==> src/rtl/bcd_disp_ctrl.sv <==
// bcd_disp_ctrl: sequences a shared binary-to-BCD converter and scans the packed-BCD
// result onto a common-anode multiplexed 7-segment display.
//
// Ports:
//   clk, rst        clock (rising edge) and asynchronous active-high reset
//   value_i         binary sample, qualified by the 1-cycle strobe value_vld_i
//   conv_en_o       1-cycle converter start strobe
//   conv_data_o     converter operand, held from ISSUE through LATCH
//   conv_data_i     packed BCD result from the converter (digit 0 in [3:0])
//   conv_rdy_i      converter done level
//   busy_o          a conversion is in flight (ISSUE/WAIT/LATCH)
//   err_o           sticky conversion-timeout flag, cleared by rst only
//   an_o            one-hot active-low digit enables
//   seg_o           active-low segments {g,f,e,d,c,b,a}
//
// Build option: define LEADING_ZERO_BLANK_EN to blank digits above the most-significant
// nonzero digit (digit 0 is always shown).
module bcd_disp_ctrl #(
    parameter int unsigned DATA_IN_WIDTH = 16,
    parameter int unsigned DIGITS        = 5,
    parameter int unsigned REFRESH_DIV   = 50000,
    parameter int unsigned TIMEOUT       = 255
) (
    input  logic                     clk,
    input  logic                     rst,
    input  logic [DATA_IN_WIDTH-1:0] value_i,
    input  logic                     value_vld_i,
    output logic                     conv_en_o,
    output logic [DATA_IN_WIDTH-1:0] conv_data_o,
    input  logic [4*DIGITS-1:0]      conv_data_i,
    input  logic                     conv_rdy_i,
    output logic                     busy_o,
    output logic                     err_o,
    output logic [DIGITS-1:0]        an_o,
    output logic [6:0]               seg_o
);

    localparam int unsigned BCD_W = 4 * DIGITS;
    localparam int unsigned CNT_W = $clog2(TIMEOUT + 1);
    localparam int unsigned DIV_W = (REFRESH_DIV > 1) ? $clog2(REFRESH_DIV) : 1;
    localparam int unsigned IDX_W = (DIGITS > 1) ? $clog2(DIGITS) : 1;

    localparam logic [CNT_W-1:0] CNT_LAST = CNT_W'(TIMEOUT - 1);
    localparam logic [DIV_W-1:0] DIV_LAST = DIV_W'(REFRESH_DIV - 1);
    localparam logic [IDX_W-1:0] IDX_LAST = IDX_W'(DIGITS - 1);

    typedef enum logic [2:0] {
        ST_BOOT,
        ST_IDLE,
        ST_ISSUE,
        ST_WAIT,
        ST_LATCH
    } state_t;

    state_t                   r_state, w_state_nxt;
    logic [CNT_W-1:0]         r_cnt, w_cnt_nxt;
    logic                     r_pend, w_pend_nxt;
    logic [DATA_IN_WIDTH-1:0] r_pend_data, w_pend_data_nxt;
    logic [BCD_W-1:0]         r_digits, w_digits_nxt;
    logic [DATA_IN_WIDTH-1:0] w_op_nxt;
    logic                     w_err_nxt;
    logic                     w_en_nxt;
    logic                     w_busy_nxt;

    logic [DIV_W-1:0]         r_div, w_div_nxt;
    logic [IDX_W-1:0]         r_idx, w_idx_nxt;
    logic [3:0]               w_nib;
    logic                     w_blank;
    logic [DIGITS-1:0]        w_an_nxt;
    logic [6:0]               w_seg_nxt;

    // Active-low {g,f,e,d,c,b,a}; non-decimal nibbles go dark.
    function automatic logic [6:0] seg_decode(input logic [3:0] nib);
        case (nib)
            4'd0:    seg_decode = 7'h40;
            4'd1:    seg_decode = 7'h79;
            4'd2:    seg_decode = 7'h24;
            4'd3:    seg_decode = 7'h30;
            4'd4:    seg_decode = 7'h19;
            4'd5:    seg_decode = 7'h12;
            4'd6:    seg_decode = 7'h02;
            4'd7:    seg_decode = 7'h78;
            4'd8:    seg_decode = 7'h00;
            4'd9:    seg_decode = 7'h10;
            default: seg_decode = 7'h7F;
        endcase
    endfunction

    // State register.
    always_ff @(posedge clk or posedge rst) begin
        if (rst) begin
            r_state <= ST_BOOT;
        end else begin
            r_state <= w_state_nxt;
        end
    end

    // Next-state and sequencing datapath.
    always_comb begin
        w_state_nxt     = r_state;
        w_cnt_nxt       = r_cnt;
        w_pend_nxt      = r_pend;
        w_pend_data_nxt = r_pend_data;
        w_digits_nxt    = r_digits;
        w_op_nxt        = conv_data_o;
        w_err_nxt       = err_o;

        // Any strobe not launched directly from IDLE becomes the pending sample (latest wins).
        if (value_vld_i) begin
            w_pend_nxt      = 1'b1;
            w_pend_data_nxt = value_i;
        end

        case (r_state)
            ST_BOOT: begin
                w_cnt_nxt = r_cnt + 1'b1;
                if (r_cnt == CNT_LAST) begin
                    w_cnt_nxt   = '0;
                    w_state_nxt = ST_IDLE;
                end
            end
            ST_IDLE: begin
                if (value_vld_i) begin
                    w_op_nxt    = value_i;
                    w_pend_nxt  = 1'b0;
                    w_state_nxt = ST_ISSUE;
                end else if (r_pend) begin
                    w_op_nxt    = r_pend_data;
                    w_pend_nxt  = 1'b0;
                    w_state_nxt = ST_ISSUE;
                end
            end
            ST_ISSUE: begin
                w_cnt_nxt   = '0;
                w_state_nxt = ST_WAIT;
            end
            ST_WAIT: begin
                w_cnt_nxt = r_cnt + 1'b1;
                // rdy is still the stale level during the first WAIT cycle.
                if ((r_cnt != '0) && conv_rdy_i) begin
                    w_state_nxt = ST_LATCH;
                end else if (r_cnt == CNT_LAST) begin
                    w_err_nxt   = 1'b1;
                    w_state_nxt = ST_IDLE;
                end
            end
            ST_LATCH: begin
                w_digits_nxt = conv_data_i;
                w_state_nxt  = ST_IDLE;
            end
            default: begin
                w_state_nxt = ST_BOOT;
            end
        endcase

        w_en_nxt   = (w_state_nxt == ST_ISSUE);
        w_busy_nxt = (w_state_nxt == ST_ISSUE) || (w_state_nxt == ST_WAIT) ||
                     (w_state_nxt == ST_LATCH);
    end

    // Sequencing registers and registered control outputs.
    always_ff @(posedge clk or posedge rst) begin
        if (rst) begin
            r_cnt       <= '0;
            r_pend      <= 1'b0;
            r_pend_data <= '0;
            r_digits    <= '0;
            conv_en_o   <= 1'b0;
            conv_data_o <= '0;
            busy_o      <= 1'b0;
            err_o       <= 1'b0;
        end else begin
            r_cnt       <= w_cnt_nxt;
            r_pend      <= w_pend_nxt;
            r_pend_data <= w_pend_data_nxt;
            r_digits    <= w_digits_nxt;
            conv_en_o   <= w_en_nxt;
            conv_data_o <= w_op_nxt;
            busy_o      <= w_busy_nxt;
            err_o       <= w_err_nxt;
        end
    end

`ifdef LEADING_ZERO_BLANK_EN
    logic [DIGITS-1:0] w_upper_zero;

    // Bit i set when digit i and every digit above it are zero.
    always_comb begin : lzb_scan
        logic acc;
        acc          = 1'b1;
        w_upper_zero = '0;
        for (int i = int'(DIGITS) - 1; i >= 0; i--) begin
            acc             = acc & (r_digits[4*i +: 4] == 4'd0);
            w_upper_zero[i] = acc;
        end
    end
`endif

    // Refresh divider, digit index and segment/anode selection.
    always_comb begin
        w_div_nxt = r_div + 1'b1;
        w_idx_nxt = r_idx;
        if (r_div == DIV_LAST) begin
            w_div_nxt = '0;
            w_idx_nxt = (r_idx == IDX_LAST) ? '0 : r_idx + 1'b1;
        end

        w_nib   = 4'd0;
        w_blank = 1'b0;
        for (int unsigned i = 0; i < DIGITS; i++) begin
            if (r_idx == IDX_W'(i)) begin
                w_nib = r_digits[4*i +: 4];
`ifdef LEADING_ZERO_BLANK_EN
                w_blank = (i != 0) && w_upper_zero[i];
`endif
            end
        end

        w_seg_nxt = w_blank ? 7'h7F : seg_decode(w_nib);
        w_an_nxt  = ~(DIGITS'(1) << r_idx);
    end

    // Scan registers; anode and segments update together.
    always_ff @(posedge clk or posedge rst) begin
        if (rst) begin
            r_div <= '0;
            r_idx <= '0;
            an_o  <= '1;
            seg_o <= 7'h7F;
        end else begin
            r_div <= w_div_nxt;
            r_idx <= w_idx_nxt;
            an_o  <= w_an_nxt;
            seg_o <= w_seg_nxt;
        end
    end

endmodule

==> config.mk <==
export PLATFORM = ihp-sg13g2
export DESIGN_NAME = bcd_disp_ctrl
export DESIGN_NICKNAME = d
export VERILOG_FILES = /design/src/rtl/bcd_disp_ctrl.sv
export SDC_FILE = /design/constraint.sdc
export NUM_CORES = 1
export LEC_CHECK = 0
export ABC_AREA = 0
export BUFFER_PORTS_ARGS = -buffer_cell sg13g2_buf_4
export CAP_MARGIN = 0
export CELL_PAD_IN_SITES_DETAIL_PLACEMENT = 1
export CELL_PAD_IN_SITES_GLOBAL_PLACEMENT = 1
export CORE_MARGIN = 22
export CORE_UTILIZATION = 35
export DETAILED_ROUTE_END_ITERATION = 16
export GPL_ROUTABILITY_DRIVEN = 0
export GPL_TIMING_DRIVEN = 0
export HOLD_SLACK_MARGIN = 0.05
export PLACE_DENSITY = 0.75
export SYNTH_ARGS = -nofsm -noshare
export SYNTH_HDL_FRONTEND = slang
export SYNTH_SLANG_ARGS = --single-unit
==> constraint.sdc <==
create_clock -name clk -period 2.54 [get_ports clk]
set_input_delay 0.508 -clock clk [delete_from_list [all_inputs] [get_ports clk]]
set_output_delay 0.508 -clock clk [all_outputs]
set_load 0.05 [all_outputs]
# --- After elaboration in Yosys (flattened, before gate mapping) ---
# Memory sizes are Yosys's and may differ from the RTL's. A register that Yosys moved wholly into a read port is not among the register bits.
# Index checks and enable logic that the tools add are counted.
word_totals:
  input_bits: 40
  wordCells: 62
  romBits: 112
  latchBits: 0
  memories: 1
  regBits: 91
  ramBits: 0
op_classes:
  mul: 0
  div: 0
  n_reduce_logical: 10
  bitwise: 2
  addsub: 3
  magnitude_cmp: 0
  shift: 1
  mux: 20
  n_eq_ne: 13
mem_list:
  columns: ["name", "depth", "word_bits", "read_ports", "rd_ports_with_merged_regs", "write_ports", "line_no", "rtl"]
  rows:
  - ["(name not given)", 16, 7, 1, 1, 0, "74", "case (nib)"]
op_table:
  columns: ["cell", "count"]
  rows:
  - ["$mux W16", 3]
  - ["$pmux W8 S3", 1]
  - ["$mux W4", 5]
  - ["$eq A3 B2 Y1 const B", 6]
  - ["$add A16 B1 Y16 const B", 1]
  - ["$eq A16 B16 Y1 const B", 1]
  - ["$mux W3", 5]
  - ["$pmux W3 S5", 1]
  - ["$eq A3 B3 Y1 const B", 3]
  - ["$add A8 B1 Y8 const B", 1]
  - ["$eq A8 B8 Y1 const B", 1]
  - ["$mux W8", 1]
  - ["$reduce_bool A8 Y1", 1]
  - ["$eq A3 B1 Y1 const B", 2]
  - ["$logic_not A3 Y1", 2]
  - ["$not A5 Y5", 1]
  - ["$shl A1 B3 Y5 const A", 1]
  - ["$mux W1", 4]
  - ["$add A3 B1 Y3 const B", 1]
  - ["$reduce_and A3 Y1", 1]
  - ["$reduce_bool A3 Y1", 1]
  - ["$logic_or A1 B1 Y1", 2]
  - ["$reduce_and A2 Y1", 1]
  - ["$reduce_bool A2 Y1", 1]
  - ["other kinds (2)", 2]

# --- Longest topological paths before layout ---
# Gate-level depths: netlist (run 1).
depth:
  word_depth: 7
  ltp_mapped: 8
  mapped_depth_nobuf: 5

# --- Worst setup path after synthesis (run 1) ---
# Ideal clock, no wire load.
synth_path:
  kind: "input -> register"
  from: "input value_vld_i"
  to: "register conv_data_o[0]"
  arrival_ps: 1210
  cell_stages: 4
  slack_ps: 1207
  t_required_ps: 2417
  path_cell_list: "buf_1 buf_1 mux2_1 mux2_1"
synth_via:
  elab_chain_cells: 2
synth_lines:
  columns: ["item", "line_no", "rtl"]
  rows:
  - ["start, declared", "27", "input logic value_vld_i,"]
  - ["$reduce_bool A2 Y1 (no line)", null, null]
  - ["$reduce_and A2 Y1 (no line)", null, null]
  - ["end signal, assigned", "178", "conv_data_o <= w_op_nxt;"]
  - ["end, declared", "29", "output logic [DATA_IN_WIDTH-1:0] conv_data_o,"]
# Parallel ways exist; a longest one is shown, timed or not.
# A chain may end at the register's enable or synchronous reset.

# --- Worst setup path in the final report (run 1) ---
layout_path:
  from: "register r_state[0]"
  to: "register conv_data_o[2]"
layout_via:
  elab_chain_cells: 2
layout_lines:
  columns: ["item", "line_no", "rtl"]
  rows:
  - ["start, declared", "55", "state_t r_state, w_state_nxt;"]
  - ["start signal, assigned", "94", "r_state <= w_state_nxt;"]
  - ["$eq A3 B1 Y1", "114", "case (r_state)"]
  - ["$reduce_and A2 Y1 (no line)", null, null]
# Every way passes these cells.

==> results.md, run 1 <==
* CP max FO at 8
* # rows at 39
* Critical path startpoint: r_state[0]
* Static Leak at 796 nW
* Die Y at 193 µm
* Congestion Overflow GR at 0
* Critical path startpoint category: register
* Clock power frac at 0.261
* Post-route insts no fill at 474
* DP HPWL at 11.2 mm
* CTS tree: built
* Max IR drop VDD at 0.00274 V
* Worst-path cell chain: buf_8, buf_1, nor2b_1, nand2_1, nor2_1, buf_4, buf_1, buf_8, buf_1, mux2_1
* Worst setup EP type: register
* Cell count after synthesis at 347
* Initial antenna violation count at 0
* Sw frac at 0.237
* Seq/Total Area, Yosys at 0.618
* FMAX at 0.530 GHz
* NetSw at 0.00130 W
* CP max-delay cell: nor2b_1
* Reg power frac at 0.504
* Die width at 193 µm
* Buf/Inv on CP at 6
* Cts repair resizes at 0
* Worst rel slew slack at 0.866
* First-pass DRT Iterations at 4
* CTS max path bufs at 2
* Count of different cell masters after synthesis at 31
* Final Cycle Share at 0.743
* Final wirelength at 14.3 mm
* Final Hold Viols at 0
* IO Pins at 71
* Top delay family on crit path: buffers and inverters
* CTS Hold Bufs at 0
* Final nets at 502
* Initial drt markers at 83
* Root Driver: buf_8
* Most used cell, CP: buf_1
* CTS H-tree lvls at 4
* Syn. warnings at 1
* # diodes at 0
* Internal at 0.00418 W
* Die area at 37,300 µm²
* Hold_sp: err_o
* Final hold slack at 0.295 ns
* Slew of the pin with the lowest slew margin at 0.336 ns
* Outcome: finished, violations left
* Mapped Nets at 387
* Clock sink count at 98
* CTS buffer count at 17
* Mapped cell area at 7770 µm²
* Max-fanout violation count at 1
* Placeable Area at 21,900 µm²
* Critical path class: reg2reg
* Setup Skew at 0.00504 ns
* GRT Total Usage at 0.0544
* Detail Route Antenna Nets at 0
* Req. time, crit path at 2.72 ns
* Clock Latency Late Sink at 0.30 ns
* Final setup viols at 0
* Final Slew Violations at 0
* Share of cells above drive strength 1 at 0.211
* IO buf count at 69
* Postcts setup bufs at 0
* Via count at 2,803
* Most frequent cells in the layout: dfrbpq_1 (98), buf_4 (70), mux2_1 (60)
* DRC viols at 0
* Worst-path clk slew at 0.03 ns
* Worst hold path class: reg2reg
* Largest net degree at the start of global routing at 17
* Dominant synthesized flop cell: dfrbpq_1
* RSZ-0062 raised after global routing: false
* Power per standard cell area at 559 nW/µm²
* Synth Register Bits at 98
* Most common cell after layout, fill and taps aside: dfrbpq_1
* Per-cell routed wire length at 30.3 µm
* Initial Util at 0.354
* Well Taps at 0
* Synthesis-to-finish area growth at 26.0%
* Vias in the first global route at 3,151
* Comb power frac at 0.235
* Dpl cells at 443
* Final core occ at 0.446
* Violated checks: fanout limit
* CP peak stage delay at 0.25 ns
* First-pass GRT wire length at 22.3 mm
* Vias per cell at 5.91
* Max cap viols at 0
* CP arrival at 2.06 ns
* Final Power at 0.00548 W
* Post-layout min period at 1.89 ns
* Reg2reg start: r_state[0]
* Post-Syn Area per Cell at 22.4 µm²
cells by family (layout without fill, tap and decap cells):
kind of cell	after synthesis	after routing	synth area share
AO/OA/AOI/OAI	25	25	0.0336
XOR/XNOR	26	26	0.0486
buffers and inverters	37	164	0.0416
flip-flops	98	98	0.618
multiplexers	60	60	0.140
AND/OR/NAND/NOR	101	101	0.118
through the flow:
stage | setup slack, ns | area, µm² | setup TNS (ns)
after floorplan | 0.136 | 7770 | 0
after global placement | -0.501 | 8770 | -46.88
after detailed placement | 0.528 | 8970 | 0
after CTS | 0.644 | 9790 | 0
after global routing | 0.508 | 9790 | 0
final | 0.653 | 9790 | 0
per-layer routing:
layer / track usage / wire length, µm
Metal2: 0.148 / 8460
Metal3: 0.0779 / 5810
Metal4: 0 / 82
Metal5: 0 / 0
layout make-up:
| type | count | area, µm² |
|---|---|---|
| flip-flops and latches | 98 | 4800 |
| clock buffers | 17 | 749 |
| plain buffers | 13 | 192 |
| fillers | 1400 | 12100 |
| inverters | 24 | 131 |
| multi-input cells | 212 | 2650 |
| clock inverters | 14 | 76.2 |
| repair buffers | 96 | 1200 |
power groups by stage:
stage	clock network [W]	registers [W]	logic, W
detailed placement	0	0.00278	0.00130
finish	0.00143	0.00276	0.00129
CTS	0.00145	0.00276	0.00131
global placement	0	0.00278	0.00125
global route	0.00151	0.00280	0.00138
floorplan	0	0.00298	0.000652
worst paths after layout:
| kind | slack [ns] | cells past startpoint | endpoint |
|---|---|---|---|
| worst max register to register | 0.65 | 10 | conv_data_o[2] |
| worst min register to register | 0.29 | 1 | err_o |
| min in group asynchronous | 0.61 | 3 | r_div[6] |
| max in group asynchronous | 1.31 | 5 | r_pend_data[3] |
| worst min-delay path | 0.29 | 1 | err_o |
| worst max-delay path | 0.65 | 10 | conv_data_o[2] |
cells in the mapped netlist (4+ instances only):
cell type  number  area, µm²
dfrbpq_1       98       4800
a22oi_1         4       43.4
nand2_1        18        131
and2_1          8       72.6
a21oi_1         6       54.4
nor2b_1         7       63.5
mux2_1         60       1090
buf_1           6       43.5
nand3_1         6       54.4
nor3_1          7       63.5
o21ai_1         9       81.6
inv_1          24        131
nand4_1         7       76.2
xor2_1         11        160
xnor2_1        15        218
nor2_1         29        210
nor4_1          4       43.5
sequential cells by signal (all words and copies together), names as in the netlist, 3 cells and up:
register     cells
r_div           16
r_pend_data     16
conv_data_o     16
seg_o            7
r_digits        20
r_idx            3
r_state          3
r_cnt            8
an_o             5
worst reg2reg max path, stage delays in order, from the launching register on:
cell and delay, ns:
dfrbpq_1 0.19, buf_8 0.07, buf_1 0.14, nor2b_1 0.25, nand2_1 0.10, nor2_1 0.08
buf_4 0.12, buf_1 0.23, buf_8 0.14, buf_1 0.22, mux2_1 0.22
(Power assumes the default switching activity.)
==> run 2: changes to the inputs <==
- clock period: 2.54 -> 1.51 ns (I/O delays scaled with it)
==> run 2 against run 1 <==
Against the previous run: the run still ends with fanout limit unresolved; sequential power rose by 68%; clock power is 68% higher; critical path depth decreased by 3; final cell count up 0.63%; utilization up 0.22 points; setup slack got worse by 0.58 ns; first-iteration DRC count grew 29%; final area rose by 0.50%; die area unchanged; critical path type unchanged; largest cell class unchanged.
==> results.md, run 2 (synthesis gave the netlist of run 1 again) <==
* Critical path startpoint: r_idx[2] (was r_state[0])
* Final nets at 505 (was 502)
* CTS tree: built (unchanged)
* DP HPWL at 11.1 mm (was 11.2 mm)
* CTS buffer count at 17 (unchanged)
* Grt Metal2 use at 0.148 (about the same)
* Final Slew Violations at 0 (unchanged)
* GRT Total Usage at 0.0533 (was 0.0544)
* Final hold slack at 0.200 ns (was 0.295 ns)
* Vias in the first global route at 3,143 (was 3,151)
* FF-to-FF End: seg_o[0] (was conv_data_o[2])
* Synthesis-to-finish area growth at 26.7% (was 26.0%)
* Clock Latency Late Sink at 0.30 ns (about the same)
* Most frequent cells in the layout: dfrbpq_1 (98), buf_4 (71), mux2_1 (60) (was dfrbpq_1 (98), buf_4 (70), mux2_1 (60))
* Final wirelength at 14.4 mm (was 14.3 mm)
* Final core occ at 0.449 (was 0.446)
* Fillers at 1,398 (was 1,400)
* Final Cycle Share at 0.955 (was 0.743)
* Worst Hold Depth at 2 (was 1)
* Worst setup EP type: register (unchanged)
* # rows at 39 (unchanged)
* Post-layout min period at 1.44 ns (was 1.89 ns)
* CTS max path bufs at 2 (unchanged)
* Violated checks: fanout limit (unchanged)
* Critical path class: reg2reg (unchanged)
* Die width at 193 µm (unchanged)
* Metal3 global-route usage at 0.0739 (was 0.0779)
* CTS H-tree lvls at 4 (unchanged)
* Grt peak-use layer: Metal2 (unchanged)
* Hold_sp: conv_data_i[12] (was err_o)
* Max reg flops at 20 (unchanged)
* First-pass GRT wire length at 21.9 mm (was 22.3 mm)
* Detail Route Antenna Nets at 0 (unchanged)
* Req. time, crit path at 1.67 ns (was 2.72 ns)
* Most flops, register: r_digits (unchanged)
* Max IR drop VDD at 0.00872 V (was 0.00274 V)
* RSZ-0062 raised after global routing: false (unchanged)
* Die area at 37,300 µm² (unchanged)
* Placeable Area at 21,900 µm² (unchanged)
* # diodes at 0 (unchanged)
* Vias per cell at 5.95 (was 5.91)
* Setup Skew at 0.0203 ns (was 0.00504 ns)
* Power per standard cell area at 940 nW/µm² (was 559 nW/µm²)
* FMAX at 0.694 GHz (was 0.530 GHz)
* Worst hold path class: in2reg (was reg2reg)
* Global routing usage on Metal4 at 0 (unchanged)
* Max cap viols at 0 (unchanged)
* CP max FO at 8 (unchanged)
* Final Power at 0.00925 W (was 0.00548 W)
* Clock sink count at 98 (unchanged)
* Post-route insts no fill at 477 (was 474)
* IO buf count at 69 (unchanged)
* Reg2reg start: r_idx[2] (was r_state[0])
* Slew of the pin with the lowest slew margin at 0.308 ns (was 0.336 ns)
* IO Pins at 71 (unchanged)
* Final Hold Viols at 0 (unchanged)
* CTS Hold Bufs at 0 (unchanged)
* Initial antenna violation count at 0 (unchanged)
* Final setup viols at 0 (unchanged)
* Max-fanout violation count at 1 (unchanged)
* Share of cells above drive strength 1 at 0.229 (was 0.211)
* Dpl cells at 442 (was 443)
* Worst Hold Path EP: r_digits[12] (was err_o)
* Congestion Overflow GR at 0 (unchanged)
* Most common cell after layout, fill and taps aside: dfrbpq_1 (unchanged)
* Reg2reg path depth at 7 (was 10)
* Outcome: finished, violations left (unchanged)
* Via count at 2,839 (was 2,803)
* Internal reg-to-reg setup slack at 0.07 ns (was 0.65 ns)
* Static Leak at 787 nW (was 796 nW)
* Initial drt markers at 107 (was 83)
* First-pass DRT Iterations at 4 (unchanged)
* CP arrival at 1.60 ns (was 2.06 ns)
* Worst rel slew slack at 0.877 (was 0.866)
* Critical path startpoint category: register (unchanged)
* Largest net degree at the start of global routing at 17 (unchanged)
* Initial Util at 0.354 (unchanged)
* Per-cell routed wire length at 30.2 µm (was 30.3 µm)
* DRC viols at 0 (unchanged)
* Well Taps at 0 (unchanged)
* Die Y at 193 µm (unchanged)
* Root Driver: buf_8 (unchanged)
* Worst-path clk slew at 0.03 ns (about the same)
run 2: changes by cell type in the layout (fill, tap and decap cells not counted), sizes merged:
cell  before  now
buf      126  129
run 2: worst max path at each step:
stage / end / slack [ns]
2_1_floorplan: an_o[0] / 0.14
3_3_place_gp: conv_en_o / -0.24
3_5_place_dp: conv_data_o[2] / -0.36
4_1_cts: conv_data_o[2] / 0.02
5_1_grt: seg_o[3] / 0.0004
6_report: seg_o[0] / 0.07
run 2: routing by layer:
metal | vias to the layer above | part of all wire | wire, µm
Metal1 | 1508 | - | -
Metal2 | 1306 | 0.61 | 8710
Metal3 | 25 | 0.39 | 5600
Metal4 | 0 | 0.0054 | 77
Metal5 | - | 0 | 0
run 2: critical path, stage by stage (launching register included):
cell and delay, ns:
dfrbpq_1 0.22, buf_8 0.10, buf_2 0.13, mux2_1 0.19
a22oi_1 0.16, nand2_1 0.22, nor2_1 0.16, a221oi_1 0.12
run 2: cell type report:
cell class	count	area, µm²	share of cell area
clock inverters	14	76.2	0.00774
clock buffers	17	749	0.0761
repair buffers	100	1240	0.126
flip-flops and latches	98	4800	0.488
plain buffers	12	185	0.0188
inverters	24	132	0.0135
multi-input cells	212	2660	0.270
run 2: metrics by stage:
step	setup TNS, ns	setup slack [ns]	instance area (µm²)
detailed placement	-2.97	-0.364	8960
floorplan	0	0.144	7770
finish	0	0.0685	9840
global placement	-21.35	-0.238	8770
CTS	0	0.0233	9820
global route	0	0.000391	9840
run 2: where the power goes:
group | total [W] | internal, W | switching, W
clock network | 0.00240 | 0.00161 | 0.000782
registers | 0.00465 | 0.00441 | 0.000241
logic | 0.00220 | 0.00102 | 0.00118
total | 0.00925 | 0.00705 | 0.00220
run 2: repair_timing:
item                       CTS  global route
pin swaps                    1             0
setup endpoints to repair   18            13
setup buffers                2             3
resized for setup            5             4
==> run 3: changes to the inputs <==
- MAX_ROUTING_LAYER: not set -> Metal4
==> run 3 against run 2 <==
Against the previous run: die area stayed put; sequential share of layout area unchanged; the run still ends with fanout limit unresolved; largest power group unchanged; final cell count unchanged; highest routed layer unchanged; clock skew barely moved; final area did not move; critical endpoint unchanged.
==> results.md, run 3 (synthesis gave the netlist of run 1 again) <==
* Outcome: finished, violations left (unchanged)
* Violated checks: fanout limit (unchanged)
* Vias per cell at 5.91 (was 5.95)
* Most common cell after layout, fill and taps aside: dfrbpq_1 (unchanged)
* CTS tree: built (unchanged)
* Most frequent cells in the layout: dfrbpq_1 (98), buf_4 (71), mux2_1 (60) (unchanged)
* Final Cycle Share at 0.946 (was 0.955)
* Detail Route Antenna Nets at 0 (unchanged)
* Initial drt markers at 100 (was 107)
* Max reg flops at 20 (unchanged)
* Wire length on Metal4 at 106 µm (was 77 µm)
* Final setup viols at 0 (unchanged)
* Initial Util at 0.354 (unchanged)
* Worst-path clk slew at 0.03 ns (about the same)
* Routed Metal2 length at 8.61 mm (was 8.71 mm)
* Die width at 193 µm (unchanged)
* Max IR drop VDD at 0.00871 V (was 0.00872 V)
* Fin area at 9840 µm² (unchanged)
* Setup Skew at 0.0199 ns (was 0.0203 ns)
* CTS Hold Bufs at 0 (unchanged)
* Clock Latency Late Sink at 0.30 ns (about the same)
* # rows at 39 (unchanged)
* Via count at 2,820 (was 2,839)
* Synthesis-to-finish area growth at 26.7% (unchanged)
* First-pass GRT wire length at 22.0 mm (was 21.9 mm)
* Critical path class: reg2reg (unchanged)
* DP HPWL at 11.1 mm (unchanged)
* CP max FO at 8 (unchanged)
* Congestion Overflow GR at 0 (unchanged)
* Critical path startpoint category: register (unchanged)
* Well Taps at 0 (unchanged)
* Post-placement setup slack at -0.364 ns (unchanged)
* PnR worst setup slack at 0.0819 ns (was 0.0685 ns)
* CP arrival at 1.58 ns (was 1.60 ns)
* Final Slew Violations at 0 (unchanged)
* Worst hold path class: in2reg (unchanged)
* Max-fanout violation count at 1 (unchanged)
* Post-layout min period at 1.43 ns (was 1.44 ns)
* Die Y at 193 µm (unchanged)
* IO buf count at 69 (unchanged)
* Placeable Area at 21,900 µm² (unchanged)
* IO Pins at 71 (unchanged)
* Vias in the first global route at 3,158 (was 3,143)
* First-pass DRT Iterations at 4 (unchanged)
* CTS max path bufs at 2 (unchanged)
* DRC viols at 0 (unchanged)
* Area post-placement at 8960 µm² (unchanged)
* Root Driver: buf_8 (unchanged)
* CTS buffer count at 17 (unchanged)
* Max cap viols at 0 (unchanged)
* # diodes at 0 (unchanged)
* Final nets at 505 (unchanged)
* Per-cell routed wire length at 30.1 µm (was 30.2 µm)
* Share of cells above drive strength 1 at 0.229 (unchanged)
* Req. time, crit path at 1.67 ns (about the same)
* Final Hold Viols at 0 (unchanged)
* GRT Total Usage at 0.0740 (was 0.0533)
* Most flops, register: r_digits (unchanged)
* Die area at 37,300 µm² (unchanged)
* FMAX at 0.700 GHz (was 0.694 GHz)
* Worst setup EP type: register (unchanged)
* Final wirelength at 14.3 mm (was 14.4 mm)
* CTS H-tree lvls at 4 (unchanged)
* Largest net degree at the start of global routing at 17 (unchanged)
* Initial antenna violation count at 0 (unchanged)
* Slew of the pin with the lowest slew margin at 0.307 ns (was 0.308 ns)
* Worst rel slew slack at 0.878 (was 0.877)
* Clock sink count at 98 (unchanged)
* Metal3 wire len at 5.62 mm (was 5.60 mm)
* Static Leak at 787 nW (unchanged)
* Power per standard cell area at 939 nW/µm² (was 940 nW/µm²)
==> run 3: power by group <==
group          switching, W  internal, W
registers          0.000242      0.00441
logic               0.00117      0.00102
clock network      0.000783      0.00161
==> run 3: cell type report <==
class                      instances  area (µm²)
buffer                            12         185
clock buffer                      17         749
clock inverter                    14        76.2
fill                            1398       12100
inverter                          24         132
multi-input combinational        212        2660
sequential                        98        4800
timing repair buffer             100        1240
==> run 3: layer usage <==
metal	vias to the layer above	share of wire	track usage
Metal3	22	0.39	0.0742
Metal4	0	0.0074	0
Metal5	-	0	-
Metal1	1511	-	-
Metal2	1287	0.60	0.148
==> run 3: worst max-delay path: stages, from the launching register on <==
cell and delay [ns]:
dfrbpq_1 0.22, buf_8 0.10, buf_2 0.13, mux2_1 0.20, a22oi_1 0.16, nand2_1 0.21
nor2_1 0.15, a221oi_1 0.12
==> run 3: through the flow <==
stage	util	cells	TNS [ns]	hold slack [ns]	power, W
CTS	0.448	475	0	0.188	0.00931
detailed placement	0.409	442	-2.97	0.287	0.00687
global route	0.449	477	-0.0000208	0.160	0.00959
floorplan	-	347	0	0.270	0.00609
global placement	0.400	416	-21.35	0.280	0.00677
finish	0.449	477	0	0.200	0.00925
==> run 3: timing repair <==
item                                   4_1_cts  5_1_grt
gates resized for setup                      5        4
setup endpoints to repair                   18       13
pin swaps                                    1        0
setup buffers                                2        3
endpoints found under the hold margin        0        0
==> run 3: final timing paths <==
check	slack, ns	endpoint	cells after the start	startpoint
max	0.08	seg_o[0]	7	r_idx[2]
min	0.20	r_digits[12]	2	conv_data_i[12]
max reg2reg	0.08	seg_o[0]	7	r_idx[2]
min reg2reg	0.29	r_div[2]	1	r_div[2]
max in group asynchronous	0.47	r_pend_data[3]	5	rst
min in group asynchronous	0.36	r_div[7]	3	rst
